[config.mk]
export PLATFORM = ihp-sg13g2
export DESIGN_NAME = regfile_wb_arbiter_flat
export DESIGN_NICKNAME = d
export VERILOG_FILES = /design/src/rtl/regfile_wb_arbiter_if.sv /design/src/rtl/regfile_wb_arbiter.sv /design/src/flat_wrapper.sv
export SDC_FILE = /design/constraint.sdc
export NUM_CORES = 1
export LEC_CHECK = 0
export BUFFER_PORTS_ARGS = -buffer_cell sg13g2_buf_2
export CAP_MARGIN = 20
export CORE_ASPECT_RATIO = 0.75
export CORE_MARGIN = 20
export CORE_UTILIZATION = 45
export CTS_BUF_LIST = sg13g2_buf_2 sg13g2_buf_4 sg13g2_buf_8
export DETAILED_ROUTE_END_ITERATION = 8
export PLACE_DENSITY = 0.79
export SYNTH_ARGS = -nofsm -noshare
export SYNTH_HDL_FRONTEND = slang
export SYNTH_SLANG_ARGS = --single-unit
[constraint.sdc]
create_clock -name clk -period 1.4 [get_ports clk]
set_input_delay 0.28 -clock clk [delete_from_list [all_inputs] [get_ports clk]]
set_output_delay 0.28 -clock clk [all_outputs]
set_load 0.005 [all_outputs]
[src/rtl/regfile_wb_arbiter_if.sv]
// Writeback bus between the two producers/decode and the register-file write arbiter.
interface regfile_wb_arbiter_if #(parameter int AW = 2);
  logic        a_valid, a_ready;
  logic [4:0]  a_reg;
  logic [31:0] a_data;
  logic        m_valid, m_ready;
  logic [4:0]  m_reg;
  logic [31:0] m_data;
  logic        RegWrite;
  logic [4:0]  WriteReg;
  logic [31:0] WriteD;
  logic [4:0]  q1_reg, q2_reg;
  logic        q1_hit, q2_hit;
  logic [31:0] q1_data, q2_data;
  logic [AW:0] count;

  modport master (
    output a_valid, a_reg, a_data, m_valid, m_reg, m_data, q1_reg, q2_reg,
    input  a_ready, m_ready, RegWrite, WriteReg, WriteD,
           q1_hit, q2_hit, q1_data, q2_data, count
  );

  modport slave (
    input  a_valid, a_reg, a_data, m_valid, m_reg, m_data, q1_reg, q2_reg,
    output a_ready, m_ready, RegWrite, WriteReg, WriteD,
           q1_hit, q2_hit, q1_data, q2_data, count
  );
endinterface

[src/rtl/regfile_wb_arbiter.sv]
// Two-producer writeback arbiter feeding the register file write port through an in-order FIFO.
// Optional REGFILE_WB_FORWARD_EN: return youngest pending data on lookup hits.
module regfile_wb_arbiter #(
  parameter int DEPTH = 4,
  parameter int AW    = 2
) (
  input  logic clk,
  input  logic rst,
  regfile_wb_arbiter_if.slave bus
);
  localparam logic [AW:0] DEPTH_C = (AW+1)'(DEPTH);

  logic [4:0]       entReg  [DEPTH];
  logic [31:0]      entData [DEPTH];
  logic [DEPTH-1:0] entVld;
  logic [AW-1:0]    rdPtr, wrPtr, mIdx;
  logic [AW:0]      cnt, free;
  logic             aNeed, aPush, mPush, pop;

  // Free space comes from the registered count only; the same-cycle pop is not credited.
  assign free  = DEPTH_C - cnt;
  assign aNeed = bus.a_valid && (bus.a_reg != 5'd0);
  assign bus.a_ready = !rst && (free >= (AW+1)'(1));
  assign bus.m_ready = !rst && ((free >= (AW+1)'(2)) || ((free == (AW+1)'(1)) && !aNeed));

  // r0 requests handshake normally but never occupy a slot.
  assign aPush = aNeed && bus.a_ready;
  assign mPush = bus.m_valid && bus.m_ready && (bus.m_reg != 5'd0);
  assign pop   = (cnt != '0);
  assign mIdx  = wrPtr + AW'(aPush);

  always_ff @(posedge clk) begin
    if (rst) begin
      rdPtr  <= '0;
      wrPtr  <= '0;
      cnt    <= '0;
      entVld <= '0;
    end else begin
      if (pop) begin
        entVld[rdPtr] <= 1'b0;
        rdPtr         <= rdPtr + AW'(1);
      end
      if (aPush) begin
        entVld[wrPtr]  <= 1'b1;
        entReg[wrPtr]  <= bus.a_reg;
        entData[wrPtr] <= bus.a_data;
      end
      if (mPush) begin
        entVld[mIdx]  <= 1'b1;
        entReg[mIdx]  <= bus.m_reg;
        entData[mIdx] <= bus.m_data;
      end
      wrPtr <= wrPtr + AW'(aPush) + AW'(mPush);
      cnt   <= cnt + (AW+1)'(aPush) + (AW+1)'(mPush) - (AW+1)'(pop);
    end
  end

  always @(posedge clk) begin
    if (!rst) assert (cnt <= DEPTH_C);
  end

  assign bus.RegWrite = pop;
  assign bus.WriteReg = entReg[rdPtr];
  assign bus.WriteD   = entData[rdPtr];
  assign bus.count    = cnt;

  function automatic logic hitOf(input logic [4:0] q);
    logic h;
    h = 1'b0;
    for (int i = 0; i < DEPTH; i++)
      if (entVld[i] && (entReg[i] == q)) h = 1'b1;
    return h && (q != 5'd0);
  endfunction

`ifdef REGFILE_WB_FORWARD_EN
  // Walk oldest to youngest so the last match wins.
  function automatic logic [31:0] fwdOf(input logic [4:0] q);
    logic [31:0]   d;
    logic [AW-1:0] idx;
    d = '0;
    for (int i = 0; i < DEPTH; i++) begin
      idx = rdPtr + AW'(i);
      if (entVld[idx] && (entReg[idx] == q)) d = entData[idx];
    end
    return (q != 5'd0) ? d : 32'd0;
  endfunction

  assign bus.q1_data = fwdOf(bus.q1_reg);
  assign bus.q2_data = fwdOf(bus.q2_reg);
`else
  assign bus.q1_data = 32'd0;
  assign bus.q2_data = 32'd0;
`endif

  assign bus.q1_hit = hitOf(bus.q1_reg);
  assign bus.q2_hit = hitOf(bus.q2_reg);
endmodule

[src/flat_wrapper.sv]
// flat-port wrapper written by rule: the top's interface ports become plain ports
module regfile_wb_arbiter_flat 
#(
  parameter int DEPTH = 4,
  parameter int AW    = 2
)
  (clk, rst, bus_a_valid, bus_a_reg, bus_a_data, bus_m_valid, bus_m_reg, bus_m_data, bus_q1_reg, bus_q2_reg, bus_a_ready, bus_m_ready, bus_RegWrite, bus_WriteReg, bus_WriteD, bus_q1_hit, bus_q2_hit, bus_q1_data, bus_q2_data, bus_count);
  regfile_wb_arbiter_if #(.AW(AW)) bus_i ();
  input  logic clk;
  input  logic rst;
  input wire logic [$bits(bus_i.a_valid)-1:0] bus_a_valid;
  input wire logic [$bits(bus_i.a_reg)-1:0] bus_a_reg;
  input wire logic [$bits(bus_i.a_data)-1:0] bus_a_data;
  input wire logic [$bits(bus_i.m_valid)-1:0] bus_m_valid;
  input wire logic [$bits(bus_i.m_reg)-1:0] bus_m_reg;
  input wire logic [$bits(bus_i.m_data)-1:0] bus_m_data;
  input wire logic [$bits(bus_i.q1_reg)-1:0] bus_q1_reg;
  input wire logic [$bits(bus_i.q2_reg)-1:0] bus_q2_reg;
  output wire logic [$bits(bus_i.a_ready)-1:0] bus_a_ready;
  output wire logic [$bits(bus_i.m_ready)-1:0] bus_m_ready;
  output wire logic [$bits(bus_i.RegWrite)-1:0] bus_RegWrite;
  output wire logic [$bits(bus_i.WriteReg)-1:0] bus_WriteReg;
  output wire logic [$bits(bus_i.WriteD)-1:0] bus_WriteD;
  output wire logic [$bits(bus_i.q1_hit)-1:0] bus_q1_hit;
  output wire logic [$bits(bus_i.q2_hit)-1:0] bus_q2_hit;
  output wire logic [$bits(bus_i.q1_data)-1:0] bus_q1_data;
  output wire logic [$bits(bus_i.q2_data)-1:0] bus_q2_data;
  output wire logic [$bits(bus_i.count)-1:0] bus_count;
  assign bus_i.a_valid = bus_a_valid;
  assign bus_i.a_reg = bus_a_reg;
  assign bus_i.a_data = bus_a_data;
  assign bus_i.m_valid = bus_m_valid;
  assign bus_i.m_reg = bus_m_reg;
  assign bus_i.m_data = bus_m_data;
  assign bus_i.q1_reg = bus_q1_reg;
  assign bus_i.q2_reg = bus_q2_reg;
  assign bus_a_ready = bus_i.a_ready;
  assign bus_m_ready = bus_i.m_ready;
  assign bus_RegWrite = bus_i.RegWrite;
  assign bus_WriteReg = bus_i.WriteReg;
  assign bus_WriteD = bus_i.WriteD;
  assign bus_q1_hit = bus_i.q1_hit;
  assign bus_q2_hit = bus_i.q2_hit;
  assign bus_q1_data = bus_i.q1_data;
  assign bus_q2_data = bus_i.q2_data;
  assign bus_count = bus_i.count;
  regfile_wb_arbiter #(.DEPTH(DEPTH), .AW(AW)) u_core (.clk(clk), .rst(rst), .bus(bus_i));
endmodule
==> impl_metrics.py, run 1 <==
metrics = {
    "worst_hold_path": {
        "hp-class": "in2reg",
    },
    "cts": {
        "path_clk_slew_ns": 0.02,
        "numCtsBuffers": 49,
        "clk_latency_ns": 0.31,
        "h-tree-depth": 5,
        "clock_sinks": 161,
        "clock_path_buffers": 3,
        "cts-root-buf": "buf_8",
        "tritoncts": "built",
    },
    "sta": {
        "final.setup.tns_ns": -0.01530,
        "setup_ws_ns": -0.01037,
        "grt_setup_unrepaired": "true",
        "skew_ns": 0.01082,
        "tightest_slew_ns": 0.2858,
        "finalMaxSlewViolations": 0,
        "finalHoldViolations": 0,
        "setup_viol": 2,
        "fin_crit_sh_pct": 100.7,
        "period_minus_slack_ns": 1.410,
        "fmax_ghz": 0.7090,
        "relSlewSlack_pct": 88.60,
        "fanout_violations": 1,
    },
    "worst_setup_path": {
        "crit_type": "reg2out",
        "critPathLaunchType": "flip-flop",
        "cp_cell_sequence": "xor2_1 > nor4_2 > nand3_1 > nand4_1 > and2_1 > buf_2",
        "cp_max_fo": 3,
        "cp.arrival_ns": 1.13,
        "cp-end-kind": "primary output",
        "worstPathRequired_ns": 1.12,
        "worst_path_largest_cell_delay_ns": 0.20,
        "cp_slowest_cell": "dfrbpq_2",
    },
    "global_routing": {
        "antenna_found_initial": 0,
        "grt_pass1_wl_um": 68160,
        "overflow": 0,
        "first_global_vias": 9609,
        "gr-usage-all-layers_pct": 10.17,
        "grt_max_degree": 17,
    },
    "routing": {
        "num_vias": 9471,
        "wl_um": 45670,
        "top_layer": "Metal5",
        "via_per_inst": 6.110,
        "drt-initial-drc-count": 667,
        "ant_nets": 0,
        "routedWlPerCell_um": 29.46,
        "dr_wl_metal3_um": 20640,
        "firstDrtPassIters": 5,
        "wl_metal4_um": 2340,
        "wl_metal2_um": 22490,
        "drc": 0,
    },
    "logic_synthesis": {
        "synth_cell_types": 35,
        "synth_warnings": 1,
        "syn-cell-area_um2": 18040,
        "ys_seq_elements": 161,
        "synth_cells": 1112,
        "ys.flop_type": "dfrbpq_1",
        "syn_avg_cell_area_um2": 16.22,
        "synth_seq_area_share_pct": 43.73,
    },
    "placement": {
        "port_buffers": 132,
        "dp.cells": 1487,
        "dp_hpwl_um": 35350,
        "gp_congestion": 0.5332,
        "dpl_cell_area_um2": 20990,
    },
    "floorplanning": {
        "die_h_um": 213.4,
        "n_tap_cell": 0,
        "dieArea_um2": 57870,
        "die_w_um": 271.2,
        "fp.coreArea_um2": 39270,
        "io_pins": 197,
        "initial_core_util_pct": 45.94,
        "rows": 45,
    },
    "power_and_ir_drop": {
        "cellInternalPower_uw": 13610,
        "combPwrFrac_pct": 23.9,
        "finalPower_uw": 17950,
        "p_sw_uw": 4345,
        "max-vdd-ir-drop_mv": 19.11,
        "powerDensity_nw_per_um2": 788.5,
        "seq_power_share_pct": 53.9,
        "leakagePower_uw": 1.171,
        "pwr-share-clk_pct": 22.2,
        "p_sw_share_pct": 24.20,
    },
    "layout": {
        "layout_common_cells": "inv_1 (195), buf_2 (178), tiehi (161), o21ai_1 (156), a22oi_1 (148)",
        "drive_gt1_share_pct": 22.06,
        "num-nets-final": 1639,
        "synthToLayoutAreaGrowth_pct": 26.19,
        "post-route-cell-area_um2": 22770,
        "mostFrequentLayoutCell": "inv_1",
        "fin_cells": 1550,
        "antenna_cells": 0,
        "utilization_pct": 57.97,
    },
    "status": {
        "violations": "max-fanout violations, negative setup slack",
        "status": "finished, violations left",
    },
    "job": {
        "maxCapViolCount": 0,
    },
}
## final cells by class
cell class              instances  area, um2
fillers                      2132      16510
flip-flops and latches        161       7927
multi-input cells             581       7290
repair buffers                337       3683
tie cells                     225       1633
clock buffers                  49       1156
inverters                     196       1071
clock inverters                 1      5.443
## sequential cells by signal, indices dropped and copies added (netlist names), named ones only
register,cells
u_core.bus.count,3
u_core.entData,128
u_core.entReg,20
u_core.entVld,4
u_core.rdPtr,2
u_core.wrPtr,2
## Yosys cell counts (all sizes together), types with 4 or more instances
| cell | number | area [um2] |
|---|---|---|
| dfrbpq | 161 | 7887 |
| nor4 | 89 | 1034 |
| xor2 | 32 | 464.5 |
| xnor2 | 10 | 145.2 |
| nor3 | 42 | 381.0 |
| nand2 | 5 | 36.29 |
| nand3 | 9 | 81.65 |
| nor2 | 8 | 58.06 |
| mux4 | 37 | 1410 |
| o21ai | 156 | 1415 |
| buf | 172 | 1907 |
| inv | 196 | 1067 |
| a21oi | 14 | 132.5 |
| mux2 | 4 | 72.58 |
| a21o | 8 | 105.2 |
| a22oi | 148 | 1606 |
## logic make-up (layout without fill, tap and decap cells)
family | count (synthesis) | after routing | share of synthesized area [%]
AO/OA/AOI/OAI | 328 | 328 | 18.23
XOR/XNOR | 42 | 42 | 3.380
buffers and inverters | 368 | 583 | 16.49
flip-flops | 161 | 161 | 43.73
multiplexers | 41 | 41 | 8.219
other | 2 | 225 | 0.08048
AND/OR/NAND/NOR | 170 | 170 | 9.869
## routing by layer
metal | GRT usage [%] | vias up
Metal5 | 0.1134 | -
Metal4 | 0.2188 | 10
Metal3 | 16.98 | 464
Metal2 | 24.12 | 4304
Metal1 | - | 4693
## power by group through the flow
stage | Combinational (uW) | Sequential (uW) | Clock [uW]
finish | 4290 | 9670 | 3990
global route | 4700 | 9820 | 4210
CTS | 4210 | 9670 | 4000
detailed placement | 3950 | 9700 | 0
global placement | 3850 | 9620 | 0
floorplan | 2710 | 9380 | 0
## worst paths after layout
path | startpoint | to | slack [ns] | cells past startpoint
setup reg to reg | u_core.bus.count[0]$_SDFF_PP0_ | u_core.entData[2][14]$_DFFE_PP_ | 0.05 | 7
hold reg to reg | u_core.entData[2][27]$_DFFE_PP_ | u_core.entData[2][27]$_DFFE_PP_ | 0.30 | 2
hold / removal | bus_a_data[10] | u_core.entData[3][10]$_DFFE_PP_ | 0.21 | 3
setup / recovery | u_core.entReg[2][2]$_DFFE_PP_ | bus_q2_hit | -0.01 | 6
## per-stage QoR
stage	hold slack, ns	setup WS (ns)
2_1_floorplan	0.2758	0.05940
3_3_place_gp	0.2860	-0.1998
3_5_place_dp	0.2889	-0.2622
4_1_cts	0.1811	-0.02185
5_1_grt	0.1715	-0.09155
6_report	0.2085	-0.01037
## timing repair
item,CTS,global route
pin swaps,18,11
gates resized for setup,58,32
setup endpoints to repair,118,137
endpoints found under the hold margin,0,0
hold buffers,0,0
setup buffers,9,4
## critical path, delay by kind of cell (launching register included)
family,cells,cell delay (ns)
AND/OR/NAND/NOR,4,0.43
XOR/XNOR,1,0.12
buffers and inverters,1,0.07
flip-flops,1,0.20
Note: power is estimated with default switching activity, not from simulation.
==> inputs of run 2 (changes only) <==
--- a/config.mk
+++ b/config.mk
@@ -5,6 +5,7 @@
 export SDC_FILE = /design/constraint.sdc
 export NUM_CORES = 1
 export LEC_CHECK = 0
+export ABC_CLOCK_PERIOD_IN_PS = 1200
 export BUFFER_PORTS_ARGS = -buffer_cell sg13g2_buf_2
 export CAP_MARGIN = 20
 export CORE_ASPECT_RATIO = 0.75
@@ -12,7 +13,8 @@
 export CORE_UTILIZATION = 45
 export CTS_BUF_LIST = sg13g2_buf_2 sg13g2_buf_4 sg13g2_buf_8
 export DETAILED_ROUTE_END_ITERATION = 8
-export PLACE_DENSITY = 0.79
+export MAX_ROUTING_LAYER = Metal4
+export PLACE_DENSITY = 0.82
 export SYNTH_ARGS = -nofsm -noshare
 export SYNTH_HDL_FRONTEND = slang
 export SYNTH_SLANG_ARGS = --single-unit
==> constraint.sdc (replaced) <==
create_clock -name clk -period 1.2 [get_ports clk]
set_input_delay 0.24 -clock clk [delete_from_list [all_inputs] [get_ports clk]]
set_output_delay 0.24 -clock clk [all_outputs]
set_load 0.005 [all_outputs]
==> impl_metrics.py, run 2 (synthesized netlist as in run 1, its figures left out) <==
metrics = {
    "worst_setup_path": {
        "r2r_start": "u_core.bus.count[2]$_SDFF_PP0_",
        "reg2reg_depth": 9,
        "cp.arrival_ns": 1.16,
        "r2r-end": "u_core.entData[3][30]$_DFFE_PP_",
        "endpoint": "bus_q1_hit",
        "crit_type": "reg2out",
        "worstPathRequired_ns": 0.96,
        "ff2ff_setup_slack_ns": -0.17,
        "cp-end-kind": "primary output",
        "critPathLaunchType": "flip-flop",
        "crit_start": "u_core.entReg[0][0]$_DFFE_PP_",
        "cp_max_fo": 4,
    },
    "cts": {
        "clock_path_buffers": 3,
        "clock_sinks": 161,
        "cts_hold_buf": 0,
        "h-tree-depth": 5,
        "tritoncts": "built",
        "path_clk_slew_ns": 0.03,
        "cts-root-buf": "buf_8",
        "numCtsBuffers": 49,
        "clk_latency_ns": 0.31,
    },
    "sta": {
        "tightest_slew_ns": 0.2482,
        "period_minus_slack_ns": 1.400,
        "relSlewSlack_pct": 90.10,
        "finalMaxSlewViolations": 0,
        "setup_viol": 196,
        "fanout_violations": 1,
        "finalHoldViolations": 0,
        "grt_setup_unrepaired": "true",
        "fmax_ghz": 0.7145,
        "fin_crit_sh_pct": 116.6,
        "skew_ns": 0.004737,
        "setup_ws_ns": -0.1996,
    },
    "power_and_ir_drop": {
        "powerDensity_nw_per_um2": 863.9,
        "finalPower_uw": 21840,
        "max-vdd-ir-drop_mv": 13.71,
        "leakagePower_uw": 1.124,
    },
    "layout": {
        "layout_common_cells": "inv_1 (193), buf_2 (163), tiehi (161), o21ai_1 (156), a22oi_1 (148)",
        "fill_cells": 1809,
        "multiInputGateArea_um2": 7374,
        "antenna_cells": 0,
        "regArea_um2": 7916,
        "drive_gt1_share_pct": 25.31,
        "mostFrequentLayoutCell": "inv_1",
        "fin_cells": 1612,
        "largestRegisters": "u_core.entData (128), u_core.entReg (20), u_core.entVld (4)",
        "utilization_pct": 64.37,
        "num-nets-final": 1701,
        "top_register": "u_core.entData",
        "largest_reg_flops": 128,
        "synthToLayoutAreaGrowth_pct": 40.12,
    },
    "routing": {
        "firstDrtPassIters": 5,
        "ant_nets": 0,
        "num_vias": 10110,
        "via_per_inst": 6.274,
        "routedWlPerCell_um": 31.44,
        "drt-initial-drc-count": 888,
        "drc": 0,
        "wl_um": 50680,
    },
    "status": {
        "status": "finished, violations left",
        "violations": "max-fanout violations, negative setup slack",
    },
    "job": {
        "maxCapViolCount": 0,
    },
    "placement": {
        "port_buffers": 132,
        "dp.cells": 1513,
        "gp_congestion": 0.6711,
        "dp_slack_ns": -0.4313,
        "dp_hpwl_um": 36430,
    },
    "global_routing": {
        "gr-usage-all-layers_pct": 15.16,
        "grt_max_degree": 17,
        "first_global_vias": 10100,
        "antenna_found_initial": 0,
        "overflow": 0,
        "grt_pass1_wl_um": 73260,
    },
    "floorplanning": {
        "n_tap_cell": 0,
        "rows": 45,
        "die_w_um": 271.2,
        "initial_core_util_pct": 45.94,
        "dieArea_um2": 57870,
        "die_h_um": 213.4,
        "fp.coreArea_um2": 39270,
        "io_pins": 197,
    },
    "worst_hold_path": {
        "min_path_cells": 3,
        "hp-class": "in2reg",
    },
}
## run 2: report_power, final
part           switching (uW)  internal, uW
Clock                    1700          2990
Combinational            2700          3130
Sequential                969         10300
Total                    5380         16500
## run 2: final cells by class
| cell class | instances | share of cell area, % |
|---|---|---|
| sequential | 161 | 31.32 |
| clock inverter | 1 | 0.02153 |
| clock buffer | 49 | 4.572 |
| tie | 225 | 6.460 |
| inverter | 196 | 4.292 |
| timing repair buffer | 399 | 24.17 |
| multi-input combinational | 581 | 29.17 |
## run 2: worst min path at each step
stage,startpoint,end,slack [ns]
floorplan,u_core.entData[3][26]$_DFFE_PP_,u_core.entData[3][26]$_DFFE_PP_,0.27
detailed placement,u_core.entData[3][26]$_DFFE_PP_,u_core.entData[3][26]$_DFFE_PP_,0.28
global placement,u_core.entData[3][27]$_DFFE_PP_,u_core.entData[3][27]$_DFFE_PP_,0.28
CTS,bus_a_data[7],u_core.entData[1][7]$_DFFE_PP_,0.15
global route,bus_a_data[15],u_core.entData[1][15]$_DFFE_PP_,0.15
finish,bus_a_data[4],u_core.entData[3][4]$_DFFE_PP_,0.17
## run 2: worst max-delay path, cell delays in order, from the launching register on
cell and delay (ns):
dfrbpq_2 0.21, xor2_1 0.13, nor4_2 0.18, nand3_1 0.11, nand4_1 0.07, and2_1 0.09
buf_2 0.07
## run 2: routing by layer
| layer | wire length [um] | track usage (%) |
|---|---|---|
| Metal5 | 0 | - |
| Metal3 | 21650 | 17.42 |
| Metal4 | 3832 | 0.8072 |
| Metal2 | 25190 | 26.62 |
## run 2: through the flow
step	hold slack [ns]	TNS, ns	area (um2)
floorplan	0.2691	-7.608	19680
global placement	0.2807	-50.85	21520
detailed placement	0.2845	-56.38	21530
CTS	0.1502	-14.60	24620
global route	0.1499	-34.07	25280
finish	0.1736	-22.47	25280
## run 2: what timing repair did
action | CTS | global route
setup endpoints to repair | 194 | 198
pin swaps | 84 | 37
setup buffers | 34 | 16
gates resized for setup | 167 | 63
==> inputs of run 3 (changes only) <==
--- a/config.mk
+++ b/config.mk
@@ -8,13 +8,15 @@
 export ABC_CLOCK_PERIOD_IN_PS = 1200
 export BUFFER_PORTS_ARGS = -buffer_cell sg13g2_buf_2
 export CAP_MARGIN = 20
+export CELL_PAD_IN_SITES_DETAIL_PLACEMENT = 1
+export CELL_PAD_IN_SITES_GLOBAL_PLACEMENT = 1
 export CORE_ASPECT_RATIO = 0.75
 export CORE_MARGIN = 20
-export CORE_UTILIZATION = 45
+export CORE_UTILIZATION = 42
 export CTS_BUF_LIST = sg13g2_buf_2 sg13g2_buf_4 sg13g2_buf_8
 export DETAILED_ROUTE_END_ITERATION = 8
 export MAX_ROUTING_LAYER = Metal4
-export PLACE_DENSITY = 0.82
+export PLACE_DENSITY = 0.92
 export SYNTH_ARGS = -nofsm -noshare
 export SYNTH_HDL_FRONTEND = slang
 export SYNTH_SLANG_ARGS = --single-unit
==> constraint.sdc (replaced) <==
create_clock -name clk -period 1.2 [get_ports clk]
set_input_delay 0.24 -clock clk [delete_from_list [all_inputs] [get_ports clk]]
set_output_delay 0.24 -clock clk [all_outputs]
set_load 0.05 [all_outputs]
==> impl_metrics.py, run 3 (synthesized netlist as in run 1, its figures left out) <==
metrics = {
    "cts": {
        "clk_latency_ns": 0.33,
        "numCtsBuffers": 49,
        "cts-root-buf": "buf_8",
        "path_clk_slew_ns": 0.03,
        "clock_sinks": 161,
        "clock_path_buffers": 3,
        "cts_hold_buf": 0,
        "h-tree-depth": 5,
        "tritoncts": "built",
    },
    "status": {
        "violations": "max-fanout violations, negative setup slack",
        "status": "finished, violations left",
    },
    "sta": {
        "setup_ws_ns": -0.4348,
        "relSlewSlack_pct": 88.73,
        "tightest_slew_ns": 0.2825,
        "skew_ns": 0.02001,
        "finalHoldViolations": 0,
        "worst_hold_slack_ns": 0.1708,
        "period_minus_slack_ns": 1.635,
        "finalMaxSlewViolations": 0,
        "setup_viol": 199,
        "fmax_ghz": 0.6117,
        "grt_setup_unrepaired": "true",
        "fanout_violations": 1,
        "fin_crit_sh_pct": 136.2,
    },
    "floorplanning": {
        "n_tap_cell": 0,
        "rows": 46,
        "die_w_um": 279.3,
        "io_pins": 197,
        "initial_core_util_pct": 43.40,
        "fp.coreArea_um2": 41560,
        "dieArea_um2": 61310,
        "die_h_um": 219.5,
    },
    "routing": {
        "via_per_inst": 7.510,
        "num_vias": 12480,
        "drc": 0,
        "wl_um": 80310,
        "firstDrtPassIters": 5,
        "ant_nets": 0,
        "drt-initial-drc-count": 1548,
        "routedWlPerCell_um": 48.32,
    },
    "placement": {
        "dp_hpwl_um": 42750,
        "gp_congestion": 0.6725,
        "port_buffers": 132,
        "dp.cells": 1531,
    },
    "layout": {
        "layout_common_cells": "inv_1 (193), tiehi (161), o21ai_1 (156), a22oi_1 (148), dfrbpq_1 (146)",
        "mostFrequentLayoutCell": "inv_1",
        "drive_gt1_share_pct": 27.98,
        "num-nets-final": 1748,
        "top_register": "u_core.entData",
        "antenna_cells": 0,
        "fin_cells": 1662,
        "fill_cells": 2619,
        "largest_reg_flops": 128,
        "largestRegisters": "u_core.entData (128), u_core.entReg (20), u_core.entVld (4)",
        "synthToLayoutAreaGrowth_pct": 48.73,
    },
    "worst_setup_path": {
        "cp_max_fo": 5,
        "critPathLaunchType": "flip-flop",
        "worstPathRequired_ns": 1.37,
        "crit_type": "reg2reg",
        "cp.arrival_ns": 1.80,
        "cp-end-kind": "flip-flop",
        "reg2reg_depth": 11,
    },
    "global_routing": {
        "first_global_vias": 11530,
        "grt_pass1_wl_um": 99890,
        "gr-usage-all-layers_pct": 20.12,
        "overflow": 0,
        "grt_max_degree": 17,
        "antenna_found_initial": 0,
    },
    "worst_hold_path": {
        "min_path_cells": 3,
        "hp-class": "in2reg",
    },
    "power_and_ir_drop": {
        "max-vdd-ir-drop_mv": 14.00,
        "leakagePower_uw": 0.9785,
        "powerDensity_nw_per_um2": 951.2,
    },
    "job": {
        "maxCapViolCount": 0,
    },
}
[run 3: what timing repair did]
action                     in CTS  in global routing
setup buffers                  49                 48
pin swaps                      69                 52
gates resized for setup       257                114
setup endpoints to repair     197                199
[run 3: area by class of cell]
class	instances	area (um2)	area share, %
sequential	161	7914	29.50
multi-input combinational	581	7620	28.40
timing repair buffer	446	7374	27.48
tie	225	1633	6.086
clock buffer	52	1183	4.409
inverter	196	1101	4.105
clock inverter	1	5.443	0.02029
[run 3: worst max-delay path, cell delays in order, from the launching register on]
cell	delay, ns
dfrbpq_2	0.23
nor2b_2	0.12
a221oi_1	0.09
buf_2	0.12
mux2_2	0.17
buf_8	0.10
a21o_2	0.16
buf_8	0.09
buf_16	0.07
buf_1	0.08
buf_1	0.07
o21ai_1	0.16
[run 3: per-layer routing]
metal   routed length (um)  GRT usage [%]
Metal3               31360          20.95
Metal2               37570          36.69
Metal5                   0              -
Metal4               11390          2.497
[run 3: path summary, 6_finish.rpt]
check | start | to | slack [ns]
hold reg to reg | u_core.entData[2][3]$_DFFE_PP_ | u_core.entData[2][3]$_DFFE_PP_ | 0.30
setup reg to reg | u_core.bus.count[0]$_SDFF_PP0_ | u_core.entData[1][6]$_DFFE_PP_ | -0.43
setup / recovery | u_core.bus.count[0]$_SDFF_PP0_ | u_core.entData[1][6]$_DFFE_PP_ | -0.43
hold / removal | bus_a_data[3] | u_core.entData[3][3]$_DFFE_PP_ | 0.17
[run 3: report_power, final]
part | internal, uW | switching (uW)
clock network | 3050 | 2030
logic | 3840 | 4970
registers | 10300 | 1300
total | 17200 | 8300
[run 3: metrics by stage]
| stage | power [uW] | instance area [um2] | util [%] | worst slack, ns | setup TNS (ns) |
|---|---|---|---|---|---|
| after floorplan | 15330 | 19810 | - | -0.08764 | -8.918 |
| after global placement | 17160 | 21600 | 51.96 | -0.4040 | -56.50 |
| after detailed placement | 17570 | 21610 | 52.00 | -0.6407 | -68.41 |
| after CTS | 23850 | 25670 | 61.77 | -0.2899 | -23.42 |
| after global routing | 26150 | 26830 | 64.55 | -0.4733 | -55.74 |
| final | 25520 | 26830 | 64.55 | -0.4348 | -46.01 |
